<file path="src/rtl/hex_display_pkg.sv">
// Shared constants for the seven-segment display path.
//   MAX_DIGITS     : largest digit count the scanner supports
//   SEG_A..SEG_G   : bit positions of each segment in a {g,f,e,d,c,b,a} vector
//   SEG7_LUT       : active-high segment patterns for hex digits 0..F
//   nibble_to_seg7 : table lookup wrapper used by the decoder
package hex_display_pkg;

  localparam int MAX_DIGITS = 16;

  localparam int SEG_A = 0;
  localparam int SEG_B = 1;
  localparam int SEG_C = 2;
  localparam int SEG_D = 3;
  localparam int SEG_E = 4;
  localparam int SEG_F = 5;
  localparam int SEG_G = 6;

  localparam logic [6:0] SEG7_LUT [16] = '{
    7'h3F, 7'h06, 7'h5B, 7'h4F, 7'h66, 7'h6D, 7'h7D, 7'h07,
    7'h7F, 7'h6F, 7'h77, 7'h7C, 7'h39, 7'h5E, 7'h79, 7'h71
  };

  function automatic logic [6:0] nibble_to_seg7(input logic [3:0] nib);
    return SEG7_LUT[nib];
  endfunction

endpackage

</file>
<file path="src/rtl/hex_to_seg7.sv">
// Combinational hex nibble to seven-segment decoder (active-high output).
//   nibble : hex value 0..F
//   seg    : segments {g,f,e,d,c,b,a}, 1 = lit
module hex_to_seg7
  import hex_display_pkg::*;
(
  input  logic [3:0] nibble,
  output logic [6:0] seg
);

  assign seg = nibble_to_seg7(nibble);

endmodule

</file>
<file path="src/rtl/hex_display_scanner.sv">
// Multi-digit seven-segment scanner. Snapshots the display word once per
// frame and time-multiplexes the digits with per-digit enable, leading-zero
// blanking, decimal points and an all-dark guard interval at the start of
// each digit slot.
//   clk_i      : system clock
//   reset_i    : synchronous reset, active-high
//   data_i     : hex word, nibble k drives digit k (digit 0 rightmost)
//   digit_en_i : per-digit enable, 0 keeps the digit dark
//   dp_i       : per-digit decimal point request
//   blank_lz_i : enables leading-zero blanking
//   seg_o      : segments {g,f,e,d,c,b,a}
//   dp_o       : decimal point
//   an_o       : digit anodes
//   frame_o    : one-cycle pulse after each snapshot load
module hex_display_scanner
  import hex_display_pkg::*;
#(
  parameter int NUM_DIGITS     = 8,
  parameter int REFRESH_DIV    = 100000,
  parameter int GUARD_CYCLES   = 2,
  parameter bit SEG_ACTIVE_LOW = 1'b1,
  parameter bit AN_ACTIVE_LOW  = 1'b1
) (
  input  logic                    clk_i,
  input  logic                    reset_i,
  input  logic [4*NUM_DIGITS-1:0] data_i,
  input  logic [NUM_DIGITS-1:0]   digit_en_i,
  input  logic [NUM_DIGITS-1:0]   dp_i,
  input  logic                    blank_lz_i,
  output logic [6:0]              seg_o,
  output logic                    dp_o,
  output logic [NUM_DIGITS-1:0]   an_o,
  output logic                    frame_o
);

  localparam int DATA_W = 4 * NUM_DIGITS;
  localparam int PW     = (REFRESH_DIV > 1) ? $clog2(REFRESH_DIV) : 1;
  localparam int DW     = (NUM_DIGITS > 1) ? $clog2(NUM_DIGITS) : 1;

  localparam logic [PW-1:0] P_LAST = PW'(REFRESH_DIV - 1);
  localparam logic [DW-1:0] D_LAST = DW'(NUM_DIGITS - 1);

  // XOR masks that turn active-high values into pin polarity; also the
  // "all off" pin values.
  localparam logic [NUM_DIGITS-1:0] AN_POL  = {NUM_DIGITS{AN_ACTIVE_LOW}};
  localparam logic [6:0]            SEG_POL = {7{SEG_ACTIVE_LOW}};

  generate
    if (NUM_DIGITS < 1 || NUM_DIGITS > MAX_DIGITS) begin : g_bad_digits
      $error("hex_display_scanner: NUM_DIGITS must be within 1..16");
    end
    if (REFRESH_DIV <= GUARD_CYCLES) begin : g_bad_refresh
      $error("hex_display_scanner: REFRESH_DIV must exceed GUARD_CYCLES");
    end
  endgenerate

  logic [PW-1:0]         p;
  logic [DW-1:0]         d;
  logic [DATA_W-1:0]     snap_data;
  logic [NUM_DIGITS-1:0] snap_en;
  logic [NUM_DIGITS-1:0] snap_dp;
  logic                  snap_lz;
  logic                  load_pending;

  logic                  p_last;
  logic                  d_last;
  logic                  load;

  assign p_last = (p == P_LAST);
  assign d_last = (d == D_LAST);
  // A fresh snapshot is taken on the last clock of the last digit slot so
  // the new frame starts cleanly at digit 0; load_pending covers the first
  // frame after reset.
  assign load   = load_pending | (p_last & d_last);

  always_ff @(posedge clk_i) begin
    if (reset_i) begin
      p            <= '0;
      d            <= '0;
      snap_data    <= '0;
      snap_en      <= '0;
      snap_dp      <= '0;
      snap_lz      <= 1'b0;
      load_pending <= 1'b1;
    end else begin
      if (p_last) begin
        p <= '0;
        d <= d_last ? '0 : d + 1'b1;
      end else begin
        p <= p + 1'b1;
      end
      if (load) begin
        snap_data    <= data_i;
        snap_en      <= digit_en_i;
        snap_dp      <= dp_i;
        snap_lz      <= blank_lz_i;
        load_pending <= 1'b0;
      end
    end
  end

  // Walk from the most significant digit down, tracking whether every
  // nibble so far is zero. Digit 0 is exempt so zero still shows as "0".
  logic [NUM_DIGITS-1:0] visible;
  logic                  zero_above;

  always_comb begin
    visible    = '0;
    zero_above = 1'b1;
    for (int k = NUM_DIGITS - 1; k >= 0; k--) begin
      zero_above = zero_above & (snap_data[4*k +: 4] == 4'h0);
      visible[k] = snap_en[k] & ~(snap_lz & zero_above & (k != 0));
    end
  end

  logic [3:0]            cur_nib;
  logic [6:0]            cur_seg;
  logic [NUM_DIGITS-1:0] an_sel;
  logic                  show;

  assign cur_nib = 4'(snap_data >> {d, 2'b00});
  assign an_sel  = NUM_DIGITS'(1) << d;
  assign show    = (int'(p) >= GUARD_CYCLES) && visible[d];

  hex_to_seg7 u_dec (
    .nibble (cur_nib),
    .seg    (cur_seg)
  );

  always_ff @(posedge clk_i) begin
    if (reset_i) begin
      an_o    <= AN_POL;
      seg_o   <= SEG_POL;
      dp_o    <= SEG_ACTIVE_LOW;
      frame_o <= 1'b0;
    end else begin
      frame_o <= load;
      if (show) begin
        an_o  <= an_sel ^ AN_POL;
        seg_o <= cur_seg ^ SEG_POL;
        dp_o  <= snap_dp[d] ^ SEG_ACTIVE_LOW;
      end else begin
        an_o  <= AN_POL;
        seg_o <= SEG_POL;
        dp_o  <= SEG_ACTIVE_LOW;
      end
    end
  end

endmodule

</file>
<file path="config.mk">
export PLATFORM = asap7
export DESIGN_NAME = hex_display_scanner
export DESIGN_NICKNAME = d
export VERILOG_FILES = /design/src/rtl/hex_display_pkg.sv /design/src/rtl/hex_to_seg7.sv /design/src/rtl/hex_display_scanner.sv
export SDC_FILE = /design/constraint.sdc
export NUM_CORES = 1
export LEC_CHECK = 0
export ABC_CLOCK_PERIOD_IN_PS = 700
export BUFFER_PORTS_ARGS = -buffer_cell BUFx2_ASAP7_75t_R
export CORE_MARGIN = 1
export CORE_UTILIZATION = 39
export CORNER = WC
export DETAILED_ROUTE_END_ITERATION = 7
export GPL_ROUTABILITY_DRIVEN = 0
export GPL_TIMING_DRIVEN = 1
export PLACE_DENSITY_LB_ADDON = 0.25
export REMOVE_ABC_BUFFERS = 1
export SLEW_MARGIN = 10
export SYNTH_ARGS = -nofsm -noshare
export SYNTH_HDL_FRONTEND = slang
export SYNTH_HIERARCHICAL = 1
export SYNTH_MINIMUM_KEEP_SIZE = 0
export SYNTH_SLANG_ARGS = --single-unit
</file>
<file path="constraint.sdc">
# times in ps, capacitances in fF
create_clock -name clk_i -period 700 [get_ports clk_i]
set_input_delay 105 -clock clk_i [delete_from_list [all_inputs] [get_ports clk_i]]
set_output_delay 105 -clock clk_i [all_outputs]
set_load 2 [all_outputs]
</file>
<file path="asap7_excerpts/config.mk">
# Excerpt of asap7/config.mk
# The design's config.mk overrides what is set with ?=.
export DONT_USE_CELLS          = *x1p*_ASAP7* *xp*_ASAP7*
export DONT_USE_CELLS          += SDF* ICG*
export IO_PLACER_H             ?= M4
export IO_PLACER_V             ?= M5
export MIN_ROUTING_LAYER       ?= M2
export MIN_CLK_ROUTING_LAYER   ?= M4
export MAX_ROUTING_LAYER       ?= M7
</file>
<file path="asap7_excerpts/tech.lef">
# Excerpt of asap7/lef/asap7_tech_1x_201209.lef
LAYER M2
  TYPE ROUTING ;
  DIRECTION HORIZONTAL ;
  WIDTH 0.018 ;
  PITCH 0.045 0.036 ;
END M2
LAYER M3
  TYPE ROUTING ;
  DIRECTION VERTICAL ;
  PITCH 0.036 ;
  WIDTH 0.018 ;
END M3
LAYER M4
  TYPE ROUTING ;
  DIRECTION HORIZONTAL ;
  PITCH 0.048 ;
  WIDTH 0.024 ;
END M4
LAYER M5
  TYPE ROUTING ;
  DIRECTION VERTICAL ;
  PITCH 0.048 ;
  WIDTH 0.024 ;
END M5
LAYER M6
  TYPE ROUTING ;
  DIRECTION HORIZONTAL ;
  PITCH 0.064 ;
  WIDTH 0.032 ;
END M6
LAYER M7
  TYPE ROUTING ;
  DIRECTION VERTICAL ;
  PITCH 0.064 ;
  WIDTH 0.032 ;
  TYPE ROUTING ;
  DIRECTION VERTICAL ;
END M7
# Excerpt of asap7/lef/asap7sc7p5t_28_R_1x_220121a.lef
SITE asap7sc7p5t
  CLASS CORE ;
  SIZE 0.054 BY 0.270 ;
END asap7sc7p5t
</file>
<file path="asap7_excerpts/setRC.tcl">
# Excerpt of asap7/setRC.tcl
# Resistance in kohm and capacitance in fF, per um of wire. Final timing uses extracted values instead.
set_layer_rc -layer M2 -resistance 4.62311E-02 -capacitance 1.84542E-01
set_layer_rc -layer M3 -resistance 3.63251E-02 -capacitance 1.53955E-01
set_layer_rc -layer M4 -resistance 2.03083E-02 -capacitance 1.89434E-01
set_layer_rc -layer M5 -resistance 1.93005E-02 -capacitance 1.71593E-01
set_layer_rc -layer M6 -resistance 1.18619E-02 -capacitance 1.76146E-01
set_layer_rc -layer M7 -resistance 1.25311E-02 -capacitance 1.47030E-01
set_wire_rc -signal -resistance 3.23151E-02 -capacitance 1.73323E-01
set_wire_rc -clock -resistance 5.13971E-02 -capacitance 1.44549E-01
</file>
<file path="asap7_excerpts/cells.lib">
/* Parts of the Liberty data used for synthesis and timing (excerpt, values as in the source).
   Cells: for some kinds of gate, the type with the most total area after synthesis (run 1). It also
   covers part of the worst setup path after layout (run 1). Some of that path's arcs have their
   delay table, in full. Where several tables fit an arc's edges, the slowest sets its delay; tables
   that set no delay on this path are left out. All files have the units and conditions of the
   first. Other cells, attributes and tables are omitted. */
/* asap7/lib/NLDM/asap7sc7p5t_OA_RVT_SS_nldm_211120.lib.gz */
library (asap7sc7p5t_OA_RVT_SS_nldm_211120) {
  delay_model : table_lookup;
  capacitive_load_unit (1,ff);
  leakage_power_unit : "1pW";
  time_unit : "1ps";
  voltage_unit : "1V";
  input_threshold_pct_fall : 50;
  input_threshold_pct_rise : 50;
  nom_temperature : 100;
  nom_voltage : 0.63;
  output_threshold_pct_fall : 50;
  output_threshold_pct_rise : 50;
  slew_lower_threshold_pct_fall : 10;
  slew_lower_threshold_pct_rise : 10;
  slew_upper_threshold_pct_fall : 90;
  slew_upper_threshold_pct_rise : 90;
  operating_conditions (PVT_0P63V_100C) {
    process : 1;
    temperature : 100;
    voltage : 0.63;
  }
  lu_table_template (delay_template_7x7_x1) {
    variable_1 : input_net_transition;
    variable_2 : total_output_net_capacitance;
  }
  cell (OA211x2_ASAP7_75t_R) {
    area : 0.11664;
    leakage_power () {
      value : 2244.72;
    }
    pin (Y) {
      direction : output;
      function : "(A1 * B * C) + (A2 * B * C)";
      max_capacitance : 92.16;
      timing () {
        related_pin : "B";
        timing_sense : positive_unate;
        timing_type : combinational;
        when : "(A1 * A2 * C)";
        cell_fall (delay_template_7x7_x1) {
          index_1 ("5, 10, 20, 40, 80, 160, 320");
          index_2 ("1.44, 2.88, 5.76, 11.52, 23.04, 46.08, 92.16");
          values ( \
            "52.6754, 58.8834, 68.6641, 84.8274, 114.046, 170.411, 282.341", \
            "54.3689, 60.5942, 70.3764, 86.6268, 115.854, 172.225, 284.156", \
            "57.5715, 63.7942, 73.5612, 89.8033, 119.07, 175.448, 287.356", \
            "64.5959, 70.8144, 80.6286, 96.8584, 126.142, 182.533, 294.458", \
            "79.7972, 85.8514, 95.6142, 111.83, 141.093, 197.478, 309.389", \
            "105.545, 112.206, 122.343, 138.857, 168.102, 224.511, 336.308", \
            "141.372, 148.87, 160.256, 177.742, 207.79, 264.297, 376.009" \
          );
        }
      }
    }
    pin (A1) {
      direction : input;
      capacitance : 0.452518;
    }
    pin (A2) {
      direction : input;
      capacitance : 0.481403;
    }
    pin (B) {
      direction : input;
      capacitance : 0.364942;
    }
    pin (C) {
      direction : input;
      capacitance : 0.375156;
    }
  }
}
/* asap7/lib/NLDM/asap7sc7p5t_SEQ_RVT_SS_nldm_220123.lib */
library (asap7sc7p5t_SEQ_RVT_SS_nldm_220123) {
  cell (DFFHQNx1_ASAP7_75t_R) {
    area : 0.2916;
    leakage_power () {
      value : 3148.24;
    }
    pin (QN) {
      direction : output;
      function : "IQN";
      max_capacitance : 46.08;
    }
    pin (CLK) {
      direction : input;
      capacitance : 0.446638;
    }
    pin (D) {
      direction : input;
      capacitance : 0.524726;
    }
    ff (IQN,IQNN) {
      clocked_on : "CLK";
      next_state : "!D";
    }
  }
}
/* asap7/lib/NLDM/asap7sc7p5t_SIMPLE_RVT_SS_nldm_211120.lib.gz */
library (asap7sc7p5t_SIMPLE_RVT_SS_nldm_211120) {
  lu_table_template (delay_template_7x7_x1) {
    variable_1 : input_net_transition;
    variable_2 : total_output_net_capacitance;
  }
  cell (NAND2x1_ASAP7_75t_R) {
    area : 0.08748;
    leakage_power () {
      value : 1019.9;
    }
    pin (Y) {
      direction : output;
      function : "(!A) + (!B)";
      max_capacitance : 46.08;
    }
    pin (A) {
      direction : input;
      capacitance : 0.924899;
    }
    pin (B) {
      direction : input;
      capacitance : 0.924444;
    }
  }
  cell (OR3x2_ASAP7_75t_R) {
    area : 0.10206;
    pin (Y) {
      direction : output;
      function : "(A) + (B) + (C)";
      max_capacitance : 92.16;
      timing () {
        related_pin : "A";
        timing_sense : positive_unate;
        timing_type : combinational;
        cell_fall (delay_template_7x7_x1) {
          index_1 ("5, 10, 20, 40, 80, 160, 320");
          index_2 ("1.44, 2.88, 5.76, 11.52, 23.04, 46.08, 92.16");
          values ( \
            "51.1194, 57.5381, 67.6837, 84.4046, 114.037, 170.513, 282.342", \
            "51.9509, 58.3748, 68.5143, 85.2434, 114.881, 171.363, 283.191", \
            "54.0732, 60.5037, 70.6478, 87.3701, 117.013, 173.489, 285.343", \
            "59.2447, 65.664, 75.7995, 92.5381, 122.189, 178.692, 290.516", \
            "70.4982, 76.9385, 87.0434, 103.805, 133.522, 190.006, 301.823", \
            "86.8614, 93.5856, 104.203, 121.497, 151.642, 208.072, 319.87", \
            "109.759, 116.902, 127.941, 145.408, 175.981, 233.115, 344.993" \
          );
        }
      }
    }
    pin (A) {
      direction : input;
      capacitance : 0.54974;
    }
    pin (B) {
      direction : input;
      capacitance : 0.50876;
    }
    pin (C) {
      direction : input;
      capacitance : 0.538296;
    }
  }
}
</file>
# Word-level counts from Yosys, hierarchy flattened
# Memory sizes are Yosys's and may differ from the RTL's.
# Cells that the tools add are included.
[classes] eq_ne=2 add_sub_neg=2 n_lt_le_gt_ge=3 mux=7 bitwise_logic=34 reduce_logical=10 shift=2
[ops] operator="32-bit by 5-bit >> shifter with 4-bit output" n=1
[ops] operator="4-bit logical NOT" n=7
[ops] operator="1-bit AND" n=21
[ops] operator="17-bit by 1-bit adder with 17-bit output (second input constant)" n=1
[ops] operator="17-bit == test (second input constant)" n=1
[ops] operator="17-bit by 2-bit greater-or-equal comparator with 1-bit output (second input constant)" n=1
[ops] operator="7-bit 2-to-1 mux" n=2
[ops] operator="1-bit NOT" n=9
[ops] operator="8-bit NOT" n=1
[ops] operator="1-bit by 3-bit left shift with 8-bit output (first input constant)" n=1
[ops] operator="7-bit NOT" n=1
[ops] operator="1-bit binary-select mux with 3-bit select" n=2
[ops] operator="5-bit greater-or-equal comparator (second input constant)" n=1
[ops] operator="4-bit NOT with 5-bit output" n=1
[ops] operator="3-bit by 4-bit less-than comparator with 1-bit output (second input constant)" n=1
[ops] operator="2-bit OR reduction" n=2
[ops] operator="3-bit by 1-bit adder with 3-bit output (second input constant)" n=1
[ops] operator="3-bit == test (second input constant)" n=1
[ops] operator="3-bit 2-to-1 mux" n=1
[ops] operator="1-bit 2-to-1 mux" n=2
[ops] operator="1-bit logical AND" n=1
[ops] operator="1-bit bitwise OR" n=1
[word_totals] memories=1 out_inout_bits=17 in_bits=51 reg_bits=87 romBits=112
[memory_table] memory="(no name shown)" depth=16 width=7 read_ports=1 rd_ports_with_merged_regs=0 wr=0 line="hex_display_pkg.sv:24" rtl="return SEG7_LUT[nib];"

# Longest topological paths before layout
# Gate-level depths: netlist (run 1).
[depth] word_depth=15 mapped_depth=13 depth_no_buf=10

# Cells and area by module
# The synthesis (run 1) kept the hierarchy.
[modules_own_cells] module="hex_display_scanner" n_inst=1 cells_per_inst=444 area_per_inst_um2=58.364 seq_area_each_um2=25.369
[modules_own_cells] module="hex_to_seg7" n_inst=1 cells_per_inst=34 area_per_inst_um2=3.718 seq_area_each_um2=0.000

# Least setup slack after synthesis (run 1)
# No wires, ideal clock.
[synth_path] path_kind="reg2reg" startpoint="register d[1]" endpoint="register seg_o[1]" t_arrival_ps=547.4 path_slack_ps=122.6 path_stages_with_launch=12 period_less_slack_ps=577.4 required_time_ps=670.0 path_buffers=3 path_cell_list="DFFHQNx1 > BUFx2 > BUFx2 > AND2x2 > AO21x1 > OAI21x1 > AO21x1 > INVx1 > OR3x1 > OA211x2 > BUFx6f > NAND2x1"
[synth_between] elab_chain_len=6 word_cells_on_any_way=11
[synth_lines] element="start, declared" line="hex_display_scanner.sv:58" rtl="logic [DW-1:0] d;"
[synth_lines] element="start signal, assigned" line="hex_display_scanner.sv:88" rtl="d <= d_last ? '0 : d + 1'b1;"
[synth_lines] element="32-bit by 5-bit >> shifter with 4-bit output" line="hex_display_scanner.sv:121" rtl="assign cur_nib = 4'(snap_data >> {d, 2'b00});"
[synth_lines] element="net cur_nib[1]" line="hex_display_scanner.sv:116" rtl="logic [3:0] cur_nib;"
[synth_lines] element="4-bit NOT with 5-bit output (not written as such)" line="hex_display_pkg.sv:24"
[synth_lines] element="memory read 16 x 7 bit"
[synth_lines] element="7-bit 2-to-1 mux (not written as such) (2 in series)" line="hex_display_pkg.sv:24"
[synth_lines] element="net cur_seg[1]" line="hex_display_scanner.sv:117" rtl="logic [6:0] cur_seg;"
[synth_lines] element="7-bit NOT (no source line)"
[synth_lines] element="end signal, assigned" line="hex_display_scanner.sv:140" rtl="seg_o <= cur_seg ^ SEG_POL;"
[synth_lines] element="end, declared" line="hex_display_scanner.sv:30" rtl="output logic [6:0] seg_o,"
# The timed path passes the listed nets, and every way through them passes these cells. The select of a mux whose other input is x is not followed.
# A chain may end at the register's enable or synchronous reset.

# Worst setup path in the final report (run 1)
[layout_path] startpoint="register d[1]" endpoint="register seg_o[0]"
# Same word-level chain as after synthesis.

# The excerpt's cells in the synthesized netlist (run 1)
[synth_cells_by_type] lib_cell="DFFHQNx1" n=87 total_area_um2=25.369
[synth_cells_by_type] lib_cell="OA211x2" n=60 total_area_um2=6.998
[synth_cells_by_type] lib_cell="NAND2x1" n=73 total_area_um2=6.386
[synth_cells_by_type] lib_cell="OR3x2" n=1 total_area_um2=0.102
[synth_cells_by_type] lib_cell="types not in the excerpt (30)" n=257 total_area_um2=23.226
[synth_cells_by_type] lib_cell="all cells" n=478 total_area_um2=62.082

# Cell delays on the worst setup path of the routed design (run 1)
# With extracted wires. A load is pins plus wire; the timer also models wire resistance, so a delay can differ from the table's value at that load.
[layout_launch] path_kind="reg2reg" launch_clk_at_ps=95.2
[layout_path_arcs] lib_cell="DFFHQNx1" pins="CLK to QN" edge_in_out="rise to rise" input_wire_delay_ps=0.0 input_slew_ps=39.4 fanout=2 load_fF=1.20 cell_delay_ps=86.1 out_arrival_ps=181.3
[layout_path_arcs] lib_cell="BUFx2" pins="A to Y" edge_in_out="rise to rise" input_wire_delay_ps=0.1 input_slew_ps=35.0 fanout=23 load_fF=17.64 cell_delay_ps=87.1 out_arrival_ps=268.4
[layout_path_arcs] lib_cell="NAND2x1" pins="B to Y" edge_in_out="rise to fall" input_wire_delay_ps=1.7 input_slew_ps=137.5 fanout=11 load_fF=8.26 cell_delay_ps=83.0 out_arrival_ps=353.1
[layout_path_arcs] lib_cell="OA222x2" pins="B1 to Y" edge_in_out="fall to fall" input_wire_delay_ps=1.6 input_slew_ps=110.3 fanout=1 load_fF=0.55 cell_delay_ps=70.8 out_arrival_ps=425.6
[layout_path_arcs] lib_cell="AND2x2" pins="B to Y" edge_in_out="fall to fall" input_wire_delay_ps=0.0 input_slew_ps=18.7 fanout=1 load_fF=1.35 cell_delay_ps=32.9 out_arrival_ps=458.5
[layout_path_arcs] lib_cell="AOI21x1" pins="B to Y" edge_in_out="fall to rise" input_wire_delay_ps=0.1 input_slew_ps=19.8 fanout=10 load_fF=7.84 cell_delay_ps=64.4 out_arrival_ps=523.0
[layout_path_arcs] lib_cell="INVx2" pins="A to Y" edge_in_out="rise to fall" input_wire_delay_ps=1.2 input_slew_ps=132.1 fanout=7 load_fF=4.35 cell_delay_ps=46.0 out_arrival_ps=570.2
[layout_path_arcs] lib_cell="OR3x2" pins="A to Y" edge_in_out="fall to fall" input_wire_delay_ps=0.1 input_slew_ps=54.3 fanout=1 load_fF=0.54 cell_delay_ps=59.2 out_arrival_ps=629.6
[layout_path_arcs] lib_cell="OA211x2" pins="B to Y" edge_in_out="fall to fall" input_wire_delay_ps=0.0 input_slew_ps=19.1 fanout=1 load_fF=0.95 cell_delay_ps=55.2 out_arrival_ps=684.8
[layout_path_arcs] lib_cell="NAND2x1" pins="A to Y" edge_in_out="fall to rise" input_wire_delay_ps=0.1 input_slew_ps=21.5 fanout=1 load_fF=0.58 cell_delay_ps=19.9 out_arrival_ps=704.8
[layout_path_end] t_arrival_ps=704.8 required_time_ps=768.0 path_slack_ps=63.2

==> results of run 1 <==
cell usage in the layout, fill, tap and decap left out, drive strengths merged, types with 2 or more instances in the layout:
master / instances
OA211: 60
AND4: 7
OR4: 15
OR5: 2
OAI21: 8
XOR2: 7
AO21: 12
OR3: 15
OR2: 5
INV: 30
AND3: 18
AOI21: 4
NAND2: 73
AND5: 4
OA222: 5
NOR2: 4
AND2: 18
BUF: 87
OA22: 3
OA21: 11
DFFHQN: 87
where the power goes:
group          internal (uW)  total, uW  switching (uW)  leakage, uW
registers                120        126            4.82        0.250
logic                   16.6       29.8            12.7        0.468
clock network           50.1       88.7            38.6       0.0446
total                    187        244            56.1        0.763
Yosys cell counts:
cell	n	area, sq um
DFFHQNx1_ASAP7_75t_R	87	25.37
BUFx2_ASAP7_75t_R	74	5.395
NAND2x1_ASAP7_75t_R	73	6.386
OA211x2_ASAP7_75t_R	60	6.998
INVx1_ASAP7_75t_R	28	1.225
AND3x1_ASAP7_75t_R	18	1.575
AND2x2_ASAP7_75t_R	17	1.487
OR4x1_ASAP7_75t_R	15	1.531
OR3x1_ASAP7_75t_R	14	1.225
AO21x1_ASAP7_75t_R	12	1.050
OA21x2_ASAP7_75t_R	11	1.123
OAI21x1_ASAP7_75t_R	8	0.9331
AND4x1_ASAP7_75t_R	7	0.7144
XOR2x2_ASAP7_75t_R	7	1.123
BUFx6f_ASAP7_75t_R	5	0.7290
OA222x2_ASAP7_75t_R	5	0.8748
AND5x1_ASAP7_75t_R	4	0.4666
AOI21x1_ASAP7_75t_R	4	0.4666
BUFx3_ASAP7_75t_R	4	0.3499
NOR2x1_ASAP7_75t_R	4	0.3499
OR2x2_ASAP7_75t_R	4	0.3499
OA22x2_ASAP7_75t_R	3	0.4374
INVx2_ASAP7_75t_R	2	0.1166
OR5x1_ASAP7_75t_R	2	0.2333
AND2x4_ASAP7_75t_R	1	0.1458
AO31x2_ASAP7_75t_R	1	0.2333
AO32x1_ASAP7_75t_R	1	0.1166
AOI221x1_ASAP7_75t_R	1	0.2041
MAJx2_ASAP7_75t_R	1	0.1312
NAND3x1_ASAP7_75t_R	1	0.1604
OAI22x1_ASAP7_75t_R	1	0.1458
OR2x6_ASAP7_75t_R	1	0.1750
OR3x2_ASAP7_75t_R	1	0.1021
XNOR2x2_ASAP7_75t_R	1	0.1604
critical path: cells and delay by family, from the launching register on:
| family | cells | cell delay [ps] |
|---|---|---|
| DFF | 1 | 86 |
| buffers and inverters | 2 | 133 |
| AOI/OAI and AO/OA | 3 | 190 |
| and+or+nand+nor | 4 | 195 |
final cells by class:
class	count	area, sq um	area share
Inverter	30	1.356	0.02046
Timing Repair Buffer	73	5.424	0.08183
Multi-Input combinational cell	278	28.90	0.4360
Sequential cell	87	25.37	0.3828
Clock inverter	1	0.3208	0.004839
Tap cell	92	2.683	0.04048
Clock buffer	14	2.231	0.03366
sequential cells by signal, indices dropped and copies added (netlist names):
register      flops
an_o              8
d                 3
dp_o              1
frame_o           1
load_pending      1
p                17
seg_o             7
snap_data        32
snap_dp           8
snap_en           8
snap_lz           1
worst max path at each step:
stage / to / slack [ps] / depth (start not counted)
final: seg_o[0] / 63 / 9
after global placement: seg_o[6] / 93 / 9
after floorplan: seg_o[0] / -9 / 10
after global routing: seg_o[3] / 38 / 9
after CTS: seg_o[0] / 69 / 9
after detailed placement: seg_o[0] / 82 / 9
through the flow:
stage	worst slack [ps]	hold WS, ps
final	63.16	19.81
after global placement	92.71	102.3
after floorplan	-9.257	88.98
after global routing	37.95	10.88
after CTS	68.97	16.08
after detailed placement	81.59	103.3
cells by family after synthesis:
family                     share of synthesized area
and+or+nand+nor                               0.2400
xor gates and xnor gates                     0.02067
adders and majority gates                   0.002114
buffers and inverters                         0.1259
AOI/OAI and AO/OA                             0.2027
DFF                                           0.4086
layer usage:
layer,vias to the layer above,GRT usage
M7,-,0
M6,0,0
M5,0,0.03278
M4,51,0.02140
M3,167,0.1198
M2,2105,0.1530
M1,1613,-
==> impl_metrics.csv, run 1 <==
group,metric,value,unit
floorplanning,fp.dieArea,213.6,sq um
drt,drt-wirelength-per-cell,1.958,um
sta,final_max_slew_viol_count,0,
clock_tree,tritoncts,"built",
yosys,postSynthAreaPerCell,0.1299,sq um
floorplanning,dieWidth,14.62,um
global_routing,grt_overflow_total,0,
drt,drt_iter0_drc,120,
critical_path,timing.critical_path.to_type,"register",
drt,routed-wl-m3,511,um
layout,num_antenna_cells,0,
drt,routed-wl-m4,68,um
critical_path,critical_path.startpoint,"d[1]",
power,powerDensity,3680,mW/mm^2
drt,drt.antenna.violating_nets,0,
sta,worstMarginPinSlew,208.0,ps
power,fin_total_pwr,243.9,uW
yosys,netlist_area,62.08,sq um
clock_tree,clk-insertion-delay-late,96,ps
sta,max-slew-margin-rel,0.3501,
critical_path,worst_r2r_path_depth,9,
critical_path,slowest_stage_cell_on_the_critical_path,"BUFx2_ASAP7_75t_R",
clock_tree,cts-root-buf,"BUFx4_ASAP7_75t_R",
floorplanning,floorplan.rows,46,
layout,final_cell_count_no_fill,575,
drt,drc,0,
layout,utilization,0.4241,
layout,filler_cell_count,772,
drt,routed.top_layer,"M5",
drt,vias_per_cell,6.845,
critical_path,timing.rr.start,"d[1]",
global_routing,global_route_wire_length_before_repair,1786,um
critical_path,cpPeakStageDelay,87,ps
floorplanning,initial_utilization,0.3973,
layout,final_cell_area,66.28,sq um
sta,setup_total_negative_slack,0,ps
clock_tree,path_clk_slew,40,ps
min_path,hold_depth,1,
global_routing,first_global_vias,3717,
critical_path,cp_common_cell,"NAND2x1_ASAP7_75t_R",
drt,m2Wirelength,487,um
yosys,proportion_of_synthesized_chip_area_in_sequential_cells,0.4086,
clock_tree,ctsHoldBuffers,0,
clock_tree,ctsHtreeMaxLevel,3,
drt,drt_pre_antenna_iters,3,
placement,placement.cell_area,63.73,sq um
outcome,run_status,"complete, no violations",
clock_tree,cts_resized,0,
run,timing.max_cap.violations,0,
drt,totalWireLength,1126,um
placement,post-dp-hpwl,839.7,um
placement,dpl.cell_count,560,
critical_path,worstReg2RegEnd,"seg_o[0]",
power,p_leak,0.7631,uW
clock_tree,post_cts.repair.setup_buffers,0,
layout,areaGrowthSynthToFinish,6.763,%
sta,layout_worst_path_cycle_share,0.9098,
min_path,hold_removal_path_class,"input port to register",
clock_tree,cts_max_path_buffers,2,
critical_path,critical_path.cell_chain,"BUFx2 -> NAND2x1 -> OA222x2 -> AND2x2 -> AOI21x1 -> INVx2 -> OR3x2 -> OA211x2 -> NAND2x1",
yosys,yosys_warnings,33,
yosys,synthCells,478,
floorplanning,io_pins,68,
drt,vias,3936,
clock_tree,cts_buffers,9,
sta,setup_viol,0,
floorplanning,placeableCoreArea,156.3,sq um
sta,clock-skew-final,7.251,ps
critical_path,worstPathRequired,768,ps
sta,timing.final.hold_violations,0,
critical_path,worst_setup_path_class,"register to register",
yosys,ys_seq_elements,87,
critical_path,reg2reg_slack,63,ps
min_path,hold_endpoint,"load_pending",
layout,layout-drive-gt1-share,0.4224,
sta,max_clock_freq,1570,MHz
sta,rsz0062_at_grt,"no",
sta,min_period,636.8,ps
yosys,synth.distinct_cells,34,
global_routing,grt_start_max_net_pins,39,
critical_path,nature_of_the_critical_path_startpoint,"register",
placement,input_output_buffers,67,
floorplanning,die-height,14.62,um
clock_tree,cts_sinks,87,
global_routing,global_route_total_usage_across_every_layer,0.06641,
layout,layout.nets,530,
critical_path,critPathArrivalTime,705,ps
critical_path,crit_fanout,23,
min_path,min-delay-start,"reset_i",
power,vdd.ir_drop.worst,1317,uV
No activity file was read; power rests on OpenSTA's default activity.
==> inputs of run 2 (changes only) <==
--- a/config.mk
+++ b/config.mk
@@ -14,6 +14,7 @@
 export GPL_ROUTABILITY_DRIVEN = 0
 export GPL_TIMING_DRIVEN = 1
 export PLACE_DENSITY_LB_ADDON = 0.25
+export RECOVER_POWER = 50
 export REMOVE_ABC_BUFFERS = 1
 export SLEW_MARGIN = 10
 export SYNTH_ARGS = -nofsm -noshare
==> impl_metrics.csv, run 2 (synthesis results as in run 1) <==
group,metric,value,unit
outcome,run_status,"complete, no violations",
critical_path,worstPathRequired,767,ps
sta,timing.final.hold_violations,0,
floorplanning,die-height,14.62,um
layout,utilization,0.4241,
layout,top_regs,"snap_data (32), p (17)",
floorplanning,floorplan.rows,46,
sta,rsz0062_at_grt,"no",
floorplanning,dieWidth,14.62,um
global_routing,grt_start_max_net_pins,39,
drt,vias_per_cell,6.877,
global_routing,gr-max-usage-layer,"M2",
layout,final_common_cell,"DFFHQNx1_ASAP7_75t_R",
drt,drt-wirelength-per-cell,1.958,um
global_routing,gr-usage-m3,0.1198,
global_routing,global_route_wire_length_before_repair,1786,um
floorplanning,placeableCoreArea,156.3,sq um
layout,layout.nets,530,
drt,vias,3954,
layout,layout-drive-gt1-share,0.4224,
layout,final_cell_area,66.27,sq um
layout,layout_common_cells,"DFFHQNx1_ASAP7_75t_R (87), NAND2x1_ASAP7_75t_R (73), BUFx2_ASAP7_75t_R (71)",
global_routing,first_global_vias,3717,
layout,largest_register_ffs,32,
clock_tree,cts_resized,0,
drt,drt.antenna.violating_nets,0,
sta,worstMarginPinSlew,210.6,ps
clock_tree,clk-insertion-delay-late,95,ps
power,powerDensity,3682,mW/mm^2
sta,layout_worst_path_cycle_share,0.9103,
sta,clock-skew-final,7.106,ps
critical_path,crit_fanout,23,
layout,filler_cell_count,772,
sta,final_max_slew_viol_count,0,
floorplanning,io_pins,68,
min_path,hold_removal_path_class,"input port to register",
clock_tree,cts_sinks,87,
sta,max_clock_freq,1569,MHz
global_routing,groute.layer.m4.usage,0.02140,
layout,registers.top_by_ff_count,"snap_data",
layout,num_antenna_cells,0,
run,timing.max_cap.violations,0,
placement,input_output_buffers,67,
clock_tree,ctsHoldBuffers,0,
layout,ff_latch_area,25.37,sq um
global_routing,grt_overflow_total,0,
clock_tree,cts_max_path_buffers,2,
critical_path,nature_of_the_critical_path_startpoint,"register",
critical_path,worst_setup_path_class,"register to register",
drt,drt_iter0_drc,130,
clock_tree,tritoncts,"built",
placement,placement.cell_area,63.73,sq um
drt,drc,0,
floorplanning,initial_utilization,0.3973,
clock_tree,post_cts.repair.setup_buffers,0,
clock_tree,cts_buffers,9,
global_routing,global_route_total_usage_across_every_layer,0.06641,
critical_path,critPathArrivalTime,705,ps
power,p_leak,0.7627,uW
drt,totalWireLength,1126,um
global_routing,grt.m2_usage,0.1530,
floorplanning,fp.dieArea,213.6,sq um
drt,drt_pre_antenna_iters,3,
clock_tree,path_clk_slew,40,ps
sta,min_period,637.2,ps
clock_tree,cts-root-buf,"BUFx4_ASAP7_75t_R",
sta,max-slew-margin-rel,0.3420,
power,vdd.ir_drop.worst,1319,uV
sta,setup_viol,0,
placement,post-dp-hpwl,839.7,um
sta,finalHoldWorstSlack,19.91,ps
layout,multi_input_comb_area,28.90,sq um
critical_path,timing.critical_path.to_type,"register",
clock_tree,ctsHtreeMaxLevel,3,
layout,areaGrowthSynthToFinish,6.740,%
sta,setup_total_negative_slack,0,ps
[run 2: changes by cell type in the layout (fill, tap and decap cells not counted)]
| cell | change |
|---|---|
| BUFx3_ASAP7_75t_R | -1 |
| BUFx2_ASAP7_75t_R | +1 |
[run 2: worst paths after layout]
path              cells after the start  slack (ps)    start            to
setup / recovery                      9          63     d[1]      seg_o[0]
hold / removal                        1          20  reset_i  load_pending
setup reg to reg                      9          63     d[1]      seg_o[0]
hold reg to reg                       2         104     p[4]          p[4]
[run 2: report_power, final]
| group | internal, uW | total, uW | leakage (uW) | switching, uW |
|---|---|---|---|---|
| logic | 16.6 | 29.8 | 0.468 | 12.7 |
| registers | 120 | 126 | 0.250 | 4.83 |
| clock network | 50.1 | 88.7 | 0.0446 | 38.6 |
[run 2: metrics by stage]
step	std cells	power (uW)	setup WS [ps]
after floorplan	395	153.0	-9.257
after global placement	560	159.6	92.71
after detailed placement	560	159.8	81.59
after CTS	575	245.6	68.97
after global routing	575	251.0	37.95
final	575	244.0	62.80
[run 2: cell type report]
class,instances,area share
tap,92,0.04048
inverter,30,0.02046
sequential,87,0.3828
clock inverter,1,0.004840
clock buffer,14,0.03366
multi-input combinational,278,0.4361
timing repair buffer,73,0.08163
[run 2: critical path, cell delays in order (launching register included)]
cell,delay [ps]
DFFHQNx1_ASAP7_75t_R,86
BUFx2_ASAP7_75t_R,87
NAND2x1_ASAP7_75t_R,84
OA222x2_ASAP7_75t_R,71
AND2x2_ASAP7_75t_R,33
AOI21x1_ASAP7_75t_R,64
INVx2_ASAP7_75t_R,45
OR3x2_ASAP7_75t_R,59
OA211x2_ASAP7_75t_R,55
NAND2x1_ASAP7_75t_R,20
[run 2: layer usage]
layer | routed length [um] | up-vias
M6 | 0 | 0
M2 | 486 | 2123
M4 | 68 | 50
M5 | 58 | 0
M3 | 512 | 168
M7 | 0 | -
M1 | - | 1613
==> inputs of run 3 (changes only) <==
--- a/config.mk
+++ b/config.mk
@@ -10,13 +10,14 @@
 export CORE_MARGIN = 1
 export CORE_UTILIZATION = 39
 export CORNER = WC
+export CTS_BUF_LIST = BUFx4_ASAP7_75t_R
 export DETAILED_ROUTE_END_ITERATION = 7
 export GPL_ROUTABILITY_DRIVEN = 0
-export GPL_TIMING_DRIVEN = 1
+export GPL_TIMING_DRIVEN = 0
 export PLACE_DENSITY_LB_ADDON = 0.25
 export RECOVER_POWER = 50
 export REMOVE_ABC_BUFFERS = 1
-export SLEW_MARGIN = 10
+export SLEW_MARGIN = 5
 export SYNTH_ARGS = -nofsm -noshare
 export SYNTH_HDL_FRONTEND = slang
 export SYNTH_HIERARCHICAL = 1
==> impl_metrics.csv, run 3 (synthesis results as in run 1) <==
group,metric,value,unit
power,vdd.ir_drop.worst,824.1,uV
drt,vias,3951,
floorplanning,dieWidth,14.62,um
drt,drt.antenna.violating_nets,0,
critical_path,worstPathRequired,769,ps
critical_path,critPathArrivalTime,720,ps
power,powerDensity,3287,mW/mm^2
placement,post-place-ws,-107.8,ps
min_path,min-delay-start,"reset_i",
global_routing,first_global_vias,3747,
layout,final_common_cell,"DFFHQNx1_ASAP7_75t_R",
layout,layout-drive-gt1-share,0.4321,
floorplanning,floorplan.rows,46,
drt,routed.top_layer,"M5",
floorplanning,io_pins,68,
sta,timing.final.hold_violations,0,
floorplanning,die-height,14.62,um
sta,layout_worst_path_cycle_share,0.9290,
min_path,hold_endpoint,"load_pending",
layout,ff_latch_area,25.40,sq um
layout,multi_input_comb_area,28.90,sq um
critical_path,worst_r2r_path_depth,9,
global_routing,grt_start_max_net_pins,32,
clock_tree,clk-insertion-delay-late,95,ps
power,power.sequential.fraction,0.578,
clock_tree,cts-root-buf,"BUFx4_ASAP7_75t_R",
drt,routed-wl-m3,513,um
power,p_sw_frac,0.2633,
power,switching_power,57.07,uW
sta,final_max_slew_viol_count,0,
sta,rsz0062_at_grt,"no",
layout,areaGrowthSynthToFinish,6.246,%
drt,totalWireLength,1125,um
sta,setup_total_negative_slack,0,ps
layout,largest_register_ffs,32,
power,comb_power_share,0.142,
clock_tree,cts_buffers,9,
sta,finalHoldWorstSlack,20.14,ps
clock_tree,tritoncts,"built",
placement,dpl.cell_count,561,
critical_path,timing.critical_path.to_type,"register",
critical_path,nature_of_the_critical_path_startpoint,"register",
critical_path,cpPeakStageDelay,141,ps
sta,min_period,650.3,ps
critical_path,worstReg2RegEnd,"seg_o[6]",
sta,max_clock_freq,1538,MHz
drt,drt-wirelength-per-cell,1.946,um
critical_path,timing.critical_path.depth,9,
clock_tree,path_clk_slew,40,ps
floorplanning,placeableCoreArea,156.3,sq um
clock_tree,ctsHoldBuffers,0,
placement,input_output_buffers,67,
sta,clock-skew-final,6.808,ps
layout,layout.nets,532,
layout,top_regs,"snap_data (32), p (17)",
critical_path,reg2reg_slack,50,ps
drt,drt_pre_antenna_iters,4,
min_path,hold_removal_path_class,"input port to register",
critical_path,worst_setup_path_class,"register to register",
layout,final_cell_count_no_fill,578,
clock_tree,cts_sinks,87,
floorplanning,fp.dieArea,213.6,sq um
drt,drc,0,
critical_path,timing.rr.start,"d[1]",
clock_tree,cts_max_path_buffers,2,
critical_path,critical_path.cell_chain,"INVx2 -> NAND2x1 -> OA222x2 -> AND2x2 -> AOI21x1 -> INVx2 -> OR4x1 -> OA211x2 -> NAND2x1",
drt,drt_iter0_drc,106,
layout,filler_cell_count,820,
global_routing,grt_overflow_total,0,
placement,post-dp-hpwl,825.2,um
global_routing,global_route_wire_length_before_repair,1777,um
critical_path,slowest_stage_cell_on_the_critical_path,"DFFHQNx2_ASAP7_75t_R",
drt,vias_per_cell,6.836,
sta,setup_slack,49.70,ps
power,p_leak,0.7604,uW
drt,m2Wirelength,476,um
layout,num_antenna_cells,0,
layout,registers.top_by_ff_count,"snap_data",
clock_tree,ctsHtreeMaxLevel,3,
min_path,hold_depth,1,
drt,routed-wl-m4,71,um
power,clock_power_share,0.281,
sta,worstMarginPinSlew,208.9,ps
sta,max-slew-margin-rel,0.3473,
run,timing.max_cap.violations,0,
power,internal_power,158.9,uW
outcome,run_status,"complete, no violations",
global_routing,global_route_total_usage_across_every_layer,0.06549,
critical_path,crit_fanout,13,
sta,setup_viol,0,
critical_path,cp_top_family,"compound AO/OA/AOI/OAI gates",
layout,layout_common_cells,"DFFHQNx1_ASAP7_75t_R (85), NAND2x1_ASAP7_75t_R (73), BUFx2_ASAP7_75t_R (69)",
floorplanning,initial_utilization,0.3973,
critical_path,timing.critical_path.buf_inv,2,
[run 3: cell count changes in the layout (fill, tap and decap cells not counted), moves of 2 or more]
cell                  delta
DFFHQNx2_ASAP7_75t_R     +2
BUFx2_ASAP7_75t_R        -2
BUFx24_ASAP7_75t_R       -2
DFFHQNx1_ASAP7_75t_R     -2
INVx5_ASAP7_75t_R        +2
BUFx4f_ASAP7_75t_R       -2
BUFx12_ASAP7_75t_R       +2
BUFx6f_ASAP7_75t_R       +2
INVx2_ASAP7_75t_R        +6
[run 3: layout make-up]
type | instances | area share
inverters | 30 | 0.02078
clock inverters | 7 | 0.007515
repair buffers | 75 | 0.09394
flip-flops and latches | 87 | 0.3851
clock buffers | 9 | 0.01393
multi-input cells | 278 | 0.4381
well taps | 92 | 0.04067
[run 3: worst max path at each step]
stage          from  endpoint  slack (ps)
4_1_cts        d[1]  seg_o[0]          10
5_1_grt        d[1]  seg_o[6]          30
2_1_floorplan  d[1]  seg_o[0]          -9
3_5_place_dp   d[1]  seg_o[0]        -108
3_3_place_gp   d[1]  seg_o[0]        -102
6_report       d[1]  seg_o[6]          50
[run 3: layer usage]
| metal | GRT usage | vias up |
|---|---|---|
| M6 | 0 | 0 |
| M3 | 0.1175 | 155 |
| M7 | 0 | - |
| M2 | 0.1508 | 2129 |
| M1 | - | 1618 |
| M5 | 0.03433 | 0 |
| M4 | 0.01991 | 49 |
[run 3: worst reg2reg max path: cells and delay by family (launching register included)]
family	cells	stage delay, ps
compound gates	3	193
buf+inv	2	109
flops	1	141
simple gates	4	182
[run 3: per-stage QoR]
step	util	area, sq um	total power [uW]
after floorplan	-	55.61	153.0
after global placement	0.4043	63.18	160.6
after detailed placement	0.4137	64.65	160.9
after CTS	0.4229	66.09	218.5
after global routing	0.4221	65.96	223.7
final	0.4221	65.96	216.8
[run 3: power by group through the flow]
stage,registers [uW],clock network (uW),logic [uW]
2_1_floorplan,129,0,24.0
3_3_place_gp,130,0,30.8
3_5_place_dp,130,0,31.1
4_1_cts,125,62.1,31.2
5_1_grt,125,65.9,32.2
6_report,125,60.9,30.7
[run 3: repair_timing]
action / CTS / global route
endpoints found under the setup margin: 8 / 3
setup buffers: 0 / 1
gates resized for setup: 2 / 1
